## src/rtl/adder_pkg.sv

```systemverilog
// Shared definitions for the serial adder.
//   state_t    : controller states (IDLE / RUN / DONE)
//   clog2      : ceiling log2, used to size the step counter
//   digit_ok   : legality of a WIDTH / DIGIT pair (DIGIT must divide WIDTH)
package adder_pkg;

  typedef enum logic [1:0] {
    IDLE = 2'd0,
    RUN  = 2'd1,
    DONE = 2'd2
  } state_t;

  localparam int MIN_WIDTH = 2;

  // Ceiling log2 of value; clog2(1) = 0, clog2(9) = 4.
  function automatic int clog2(input int value);
    int r;
    int v;
    r = 0;
    v = value - 1;
    while (v > 0) begin
      r = r + 1;
      v = v >> 1;
    end
    return r;
  endfunction

  // A configuration is usable when the operand is at least MIN_WIDTH bits
  // and is an exact whole number of DIGIT-bit slices.
  function automatic bit digit_ok(input int width, input int digit);
    return (width >= MIN_WIDTH) && (digit >= 1) && (digit <= width)
           && ((width % digit) == 0);
  endfunction

endpackage

```

## src/rtl/fa_slice.sv

```systemverilog
// Combinational DIGIT-bit ripple-carry adder slice, a chain of 1-bit
// full-adder cells. The serial adder reuses one instance every cycle.
//   a, b     : DIGIT-bit operand digits
//   cin      : carry into bit 0
//   sum      : DIGIT-bit sum digit
//   cout     : carry out of the top bit
//   c_msb_in : carry into the top bit (signed overflow = c_msb_in ^ cout
//              when this slice holds the operand MSB)
module fa_slice #(
  parameter int DIGIT = 1
) (
  input  logic [DIGIT-1:0] a,
  input  logic [DIGIT-1:0] b,
  input  logic             cin,
  output logic [DIGIT-1:0] sum,
  output logic             cout,
  output logic             c_msb_in
);

  // c[i] is the carry into bit i; c[DIGIT] leaves the slice.
  logic [DIGIT:0] c;

  assign c[0] = cin;

  for (genvar i = 0; i < DIGIT; i++) begin : g_cell
    logic p;  // propagate
    assign p        = a[i] ^ b[i];
    assign sum[i]   = p ^ c[i];
    assign c[i+1]   = (a[i] & b[i]) | (c[i] & p);
  end

  assign cout     = c[DIGIT];
  assign c_msb_in = c[DIGIT-1];

endmodule

```

## src/rtl/serial_adder.sv

```systemverilog
// Multi-cycle adder: adds two WIDTH-bit operands plus carry-in, DIGIT bits
// per clock, LSB first, through one shared fa_slice. Start/busy/done
// handshake; one result every WIDTH/DIGIT + 1 cycles.
//   clk   : clock, all state changes on the rising edge
//   rst   : synchronous active-high reset
//   start : request, honoured only while busy = 0 (IDLE or DONE)
//   a, b  : operands, captured on an accepted start
//   cin   : carry-in, captured on an accepted start
//   busy  : high while the digits are being added
//   done  : one-cycle pulse, results updated on the edge entering it
//   sum   : registered WIDTH-bit result (modulo 2^WIDTH)
//   cout  : unsigned carry out of the MSB
//   ovf   : two's-complement overflow
module serial_adder
  import adder_pkg::*;
#(
  parameter int WIDTH = 8,
  parameter int DIGIT = 1
) (
  input  logic             clk,
  input  logic             rst,
  input  logic             start,
  input  logic [WIDTH-1:0] a,
  input  logic [WIDTH-1:0] b,
  input  logic             cin,
  output logic             busy,
  output logic             done,
  output logic [WIDTH-1:0] sum,
  output logic             cout,
  output logic             ovf
);

  localparam bit PARAMS_OK = digit_ok(WIDTH, DIGIT);
  localparam int STEPS     = WIDTH / DIGIT;
  localparam int CNT_W     = clog2(STEPS + 1);
  localparam logic [CNT_W-1:0] LAST_CNT = CNT_W'(STEPS - 1);

  if (!PARAMS_OK) begin : g_bad_params
    $error("serial_adder: DIGIT=%0d must divide WIDTH=%0d (WIDTH >= %0d)",
           DIGIT, WIDTH, MIN_WIDTH);
  end

  // ---------------------------------------------------------------------
  // Control
  // ---------------------------------------------------------------------
  state_t state, state_nxt;
  logic   accept;     // load operands this edge
  logic   last_step;  // current RUN cycle processes the MSB digit

  logic [CNT_W-1:0] cnt;

  assign last_step = (state == RUN) && (cnt == LAST_CNT);

  // NOTE: state registers use non-blocking assignments so every flop
  // samples pre-edge values regardless of process evaluation order.
  always_ff @(posedge clk) begin
    if (rst) state <= IDLE;
    else     state <= state_nxt;
  end

  // NOTE: every output of this block gets a default before the case so no
  // path leaves a signal unassigned (which would infer a latch).
  always_comb begin
    state_nxt = state;
    busy      = 1'b0;
    done      = 1'b0;
    accept    = 1'b0;
    unique case (state)
      IDLE: begin
        if (start) begin
          accept    = 1'b1;
          state_nxt = RUN;
        end
      end
      RUN: begin
        busy = 1'b1;
        if (last_step) state_nxt = DONE;
      end
      DONE: begin
        done = 1'b1;
        // Back-to-back: a start seen during the done cycle is taken at once.
        if (start) begin
          accept    = 1'b1;
          state_nxt = RUN;
        end else begin
          state_nxt = IDLE;
        end
      end
      default: state_nxt = IDLE;
    endcase
  end

  // ---------------------------------------------------------------------
  // Datapath
  // ---------------------------------------------------------------------
  logic [WIDTH-1:0] a_sh, b_sh, sum_sh;
  logic             carry;

  logic [DIGIT-1:0] s_sum;
  logic             s_cout;
  logic             s_cmsb;

  fa_slice #(.DIGIT(DIGIT)) u_slice (
    .a        (a_sh[DIGIT-1:0]),
    .b        (b_sh[DIGIT-1:0]),
    .cin      (carry),
    .sum      (s_sum),
    .cout     (s_cout),
    .c_msb_in (s_cmsb)
  );

  // New digit enters at the top of the sum register; after STEPS shifts
  // the first (least significant) digit has reached bit 0. Concatenating
  // and slicing stays legal even when DIGIT == WIDTH.
  logic [WIDTH+DIGIT-1:0] sum_cat;
  logic [WIDTH-1:0]       sum_shifted;

  assign sum_cat     = {s_sum, sum_sh};
  assign sum_shifted = sum_cat[WIDTH+DIGIT-1:DIGIT];

  // NOTE: the shift registers, carry and counter are reset alongside the
  // control state so nothing in the datapath can ever carry X.
  always_ff @(posedge clk) begin
    if (rst) begin
      a_sh   <= '0;
      b_sh   <= '0;
      sum_sh <= '0;
      carry  <= 1'b0;
      cnt    <= '0;
    end else if (accept) begin
      a_sh   <= a;
      b_sh   <= b;
      sum_sh <= '0;
      carry  <= cin;
      cnt    <= '0;
    end else if (state == RUN) begin
      a_sh   <= a_sh >> DIGIT;
      b_sh   <= b_sh >> DIGIT;
      sum_sh <= sum_shifted;
      carry  <= s_cout;
      cnt    <= cnt + 1'b1;
    end
  end

  // Result registers change only on the edge entering DONE, so they hold
  // the previous result through IDLE and RUN. On the last step the slice
  // holds the MSB, so its internal carries give cout and the overflow.
  always_ff @(posedge clk) begin
    if (rst) begin
      sum  <= '0;
      cout <= 1'b0;
      ovf  <= 1'b0;
    end else if (last_step) begin
      sum  <= sum_shifted;
      cout <= s_cout;
      ovf  <= s_cmsb ^ s_cout;
    end
  end

endmodule

```

## config.mk

```make
export PLATFORM = asap7
export DESIGN_NAME = serial_adder
export DESIGN_NICKNAME = d
export VERILOG_FILES = /design/src/rtl/adder_pkg.sv /design/src/rtl/fa_slice.sv /design/src/rtl/serial_adder.sv
export SDC_FILE = /design/constraint.sdc
export NUM_CORES = 1
export LEC_CHECK = 0
export BUFFER_PORTS_ARGS = -buffer_cell BUFx2_ASAP7_75t_R
export CAP_MARGIN = 10
export CORE_MARGIN = 1.5
export CORE_UTILIZATION = 56
export CORNER = TC
export DETAILED_ROUTE_END_ITERATION = 7
export PLACE_DENSITY_LB_ADDON = 0.1
export SYNTH_ARGS = -nofsm -noshare
export SYNTH_HDL_FRONTEND = slang
export SYNTH_SLANG_ARGS = --single-unit
```

## constraint.sdc

```tcl
# times in ps, capacitances in fF
create_clock -name clk -period 280 [get_ports clk]
set_input_delay 70 -clock clk [delete_from_list [all_inputs] [get_ports clk]]
set_output_delay 70 -clock clk [all_outputs]
set_load 5 [all_outputs]
```

# Word level (Yosys, flattened, before mapping)
# Cells that the tools add are included.
[classes]
n_addsub = 1
n_eq_ne = 5
muxes = 14
n_bitwise = 6
n_reduce_logical = 6
[ops]
columns = ["op", "n"]
rows = [
  ["two-way mux 8 bit", 4],
  ["two-way mux 1 bit", 7],
  ["case mux 2 bit (3 select lines)", 1],
  ["adder 4 x 1 -> 4 bit, second input constant", 1],
  ["equality test 4 x 3 -> 1 bit, second input constant", 1],
  ["two-way mux 2 bit", 2],
  ["inequality test 2 bit, second input constant", 2],
  ["OR reduction 2 bit", 2],
  ["XOR 1 bit", 3],
  ["bitwise AND 1 bit", 2],
  ["equality test 2 x 1 -> 1 bit, second input constant", 1],
  ["equality test 2 bit, second input constant", 1],
  ["zero test 2 bit", 1],
  ["AND reduction 2 bit", 1],
  ["nonzero test 2 bit", 1],
  ["logical AND 1 bit", 1],
  ["OR 1 bit", 1],
]
[totals]
ff_bits = 41
in_bits = 20
out_inout_bits = 12
word_cells = 41

# Longest topological paths before layout
[logic_depth]
ltp_word = 5
mapped_depth = 6
mapped_depth_nobuf = 5

# Hierarchy
# From an unflattened synthesis, not the netlist that was laid out.
[unflattened]
hier_cells = 195
area_unflattened_um2 = 25.996
[by_module_without_submodules]
columns = ["mod", "instances", "cells_per_inst", "area_per_inst_um2", "seq_area_each_um2"]
rows = [
  ["serial_adder", 1, 191, 25.573, 11.664],
  ["fa_slice", 1, 4, 0.423, 0.000],
]

# Worst setup path before layout
# Ideal clock, no wire load.
[synth_timing]
path_kind = "register to register"
startpoint = "register cnt[0]"
endpoint = "register sum[4]"
setup_ps = 20.2
t_arrival_ps = 218.7
path_slack_ps = 41.2
path_stages_with_launch = 6
period_less_slack_ps = 238.8
cell_sequence = "DFFHQNx1 -> OR2x2 -> OR5x1 -> BUFx6f -> NAND2x1 -> OA211x2"
[synth_between]
elab_chain_len = 2
[synth_rtl]
columns = ["item", "line", "source"]
rows = [
  ["start: declaration", "serial_adder.sv:50", "logic [CNT_W-1:0] cnt;"],
  ["start signal: assignment", "serial_adder.sv:141", "cnt <= cnt + 1'b1;"],
  ["equality test 4 x 3 -> 1 bit", "serial_adder.sv:52", "assign last_step = (state == RUN) && (cnt == LAST_CNT);"],
  ["logical AND 1 bit", "serial_adder.sv:52", ""],
  ["end signal: assignment", "serial_adder.sv:154", "sum <= sum_shifted;"],
  ["end: declaration", "serial_adder.sv:28", "output logic [WIDTH-1:0] sum,"],
]
# Every way passes these cells.
# A chain may end at the register's enable or synchronous reset.

# Worst setup path after layout
[layout_timing]
startpoint = "register state[1]"
endpoint = "output done"
[layout_between]
elab_chain_len = 2
[layout_rtl]
columns = ["item", "line", "source"]
rows = [
  ["start: declaration", "serial_adder.sv:46", "state_t state, state_nxt;"],
  ["start signal: assignment", "serial_adder.sv:58", "else state <= state_nxt;"],
  ["equality test 2 bit", "serial_adder.sv:68", "unique case (state)"],
  ["two-way mux 1 bit", "serial_adder.sv:68", ""],
  ["end: declaration", "serial_adder.sv:27", "output logic done,"],
]
# Every way passes these cells.

==> flow_summary.ini <==
[yosys]
ys_ff_latch = 40
synthAdderAreaFrac = 0.007950
synth_compound_area_frac = 0.2493
synthFlopType = DFFHQNx1
synthArstFlopShare = 0
synth_top_area_share = 0.4543
netlist-cell-type-count = 25
yosysMostFrequentCell = DFFHQNx1
synth_area_leaders = DFFHQNx1, NAND2x1, OA211x2
synth.yosys.seq_area_share = 0.4543
synth_common_cells = DFFHQNx1, INVx1, NAND2x1, OA211x2, AOI21x1
synth_warnings = 1
synth.cell_area_um2 = 25.68
yosys.area.top_type = DFFHQNx1
synthSimpleGateAreaFrac = 0.1829
syn-num-nets = 217
synth_comb_area_leader = compound AO/OA/AOI/OAI gates
synth_area_per_cell_um2 = 0.1310
synthXorXnorAreaFrac = 0.006246
synthCells = 196

[placement]
portBuffers = 31
gp_congestion = 0.4840
place_hpwl_um = 321.8

[worst_setup_path]
critPathMaxStageDelay_ps = 73
worstPathRequired_ps = 210
crit_path_end_kind = primary output
startpoint_type = register
worstReg2RegEnd = sum[7]
critPathKind = register to primary output
cp_max_fo = 4
r2r-start = cnt[1]
worstPathArrival_ps = 200
path_cells = BUFx6f -> INVx5 -> AND2x2 -> BUFx3
rrSetupSlack_ps = 20
crit_slowest_cell = DFFHQNx2
rr_worst_depth = 4

[cts]
cts.clk_slew.worst_paths_ps = 36
clock_latency_ps = 53
numCtsBuffers = 5
h-tree-depth = 2
root_buffer = BUFx2
clock_path_buffers = 2
cts_hold_buf = 0
cts_tree = built
cts_sinks = 40

[outcome]
status = complete, no violations

[detailed_routing]
via_per_inst = 6.317
ant_nets = 0
first_pass_iters = 4
wirelength_um = 436
drc = 0
drt_iter0_drc = 31
wl_per_cell_um = 1.552
vias = 1775

[grt]
grt_pass1_vias = 1745
track_usage = 0.05779
grt_pass1_wl_um = 728
grt_max_degree = 20
grt_overflow = 0

[die]
rows = 24
io_pins = 32
chipHeight_um = 9.771
die-area_um2 = 95.47
start_util = 0.5870
core_area_um2 = 43.74
die_x_um = 9.771

[sta]
timing.setup.tns_ps = 0
clock.fmax_mhz = 3704
rsz0062_at_grt = false
maxSlewViolCount = 0
clock_skew_ps = 4.872
setup_violations = 0
post-route-period-util = 0.9643
relSlewSlack = 0.6391
finalHoldViolations = 0
min_period_ps = 270.0
tightest_slew_ps = 115.5

[cells_and_area]
nets = 253
layout-drive-gt1-share = 0.3648
fill_cells = 243
area_delta_synth_final_pct = 16.13
diodes = 0

[hold_path]
hp-start = a[7]
min_path_type = input pin to register
whs_endpoint = a_sh[7]
min_path_cells = 3

[power_and_ir_drop]
power.ir.vdd_worst_mv = 2.116
p_leak_uw = 0.02599
power_uw = 320.9
power_density_nw_per_um2 = 10760

[job]
max_cap_violations = 0
[cell families after synthesis]
family / count (synthesis)
AND/OR/NAND/NOR: 53
buffers and inverters: 45
XOR/XNOR: 1
adder cells (fa/ha/maj): 1
AO/OA/AOI/OAI: 56
flip-flops: 40
[worst max-delay path by stage]
stage	start	end	slack (ps)	cells after the start
4_1_cts	state[1]	done	7	4
2_1_floorplan	cnt[0]	sum[4]	41	5
6_report	state[1]	done	10	4
3_5_place_dp	state[1]	sum[7]	21	4
3_3_place_gp	rst	a_sh[4]	27	4
5_1_grt	state[0]	busy	0.4	4
[cells in the final DEF, fill, tap and decap left out, types with 2 or more instances in the layout]
cell type  instances
OR3x1              7
AND2x2             9
INVx1             32
BUFx2             37
OA21x2             5
AO21x1             9
OAI21x1            2
INVx2              2
NAND2x1           25
OR2x2              2
NOR2x1             4
AO32x1             5
AND3x1             4
AOI21x1           11
OA211x2           17
BUFx3              8
AO221x1            7
DFFHQNx1          39
[where the power goes]
part	internal [uW]	switching, uW
logic	23.5	26.6
registers	180	5.86
clock network	31.6	53.3
total	235	85.8
[final cells by class]
type                            count  area, um^2  area share
Clock buffer                        8      0.6269     0.02103
Inverter                           35       1.618     0.05428
Multi-Input combinational cell    111       11.46      0.3844
Sequential cell                    40       11.68      0.3917
Tap cell                           48       1.400     0.04694
Timing Repair Buffer               39       3.033      0.1017
[sequential cells by signal, indices dropped and copies added, names as in the netlist]
signal / count
carry: 1
state: 2
cout: 1
ovf: 1
sum: 8
a_sh: 8
sum_sh: 7
b_sh: 8
cnt: 4
[critical path: cells and delay by family, from the launching register on]
| family | cells | cell delay (ps) |
|---|---|---|
| buffers and inverters | 3 | 54 |
| DFF | 1 | 73 |
| and+or+nand+nor | 1 | 18 |
[layer usage]
layer  track usage  up-vias  routed length (um)
M1               -      726                   -
M2          0.1039      956                 155
M3          0.1221       72                 229
M4         0.03331       21                  35
M5         0.02197        0                  16
M6               0        0                   0
M7               0        -                   0
[stage by stage]
step	util	setup WS [ps]	std cells	hold WS, ps	cell area (um^2)
after floorplan	-	41.18	196	50.66	25.68
after global placement	0.6573	27.28	269	51.83	28.75
after detailed placement	0.6573	20.62	269	53.05	28.75
after CTS	0.6813	6.567	281	36.01	29.80
after global routing	0.6817	0.4170	281	30.53	29.82
final	0.6817	10.01	281	35.62	29.82
[what timing repair did]
item                       CTS  global route
setup endpoints to repair    2             1
gates resized for setup      1             1
setup buffers                4             0
Note: power is estimated with default switching activity, not from simulation.
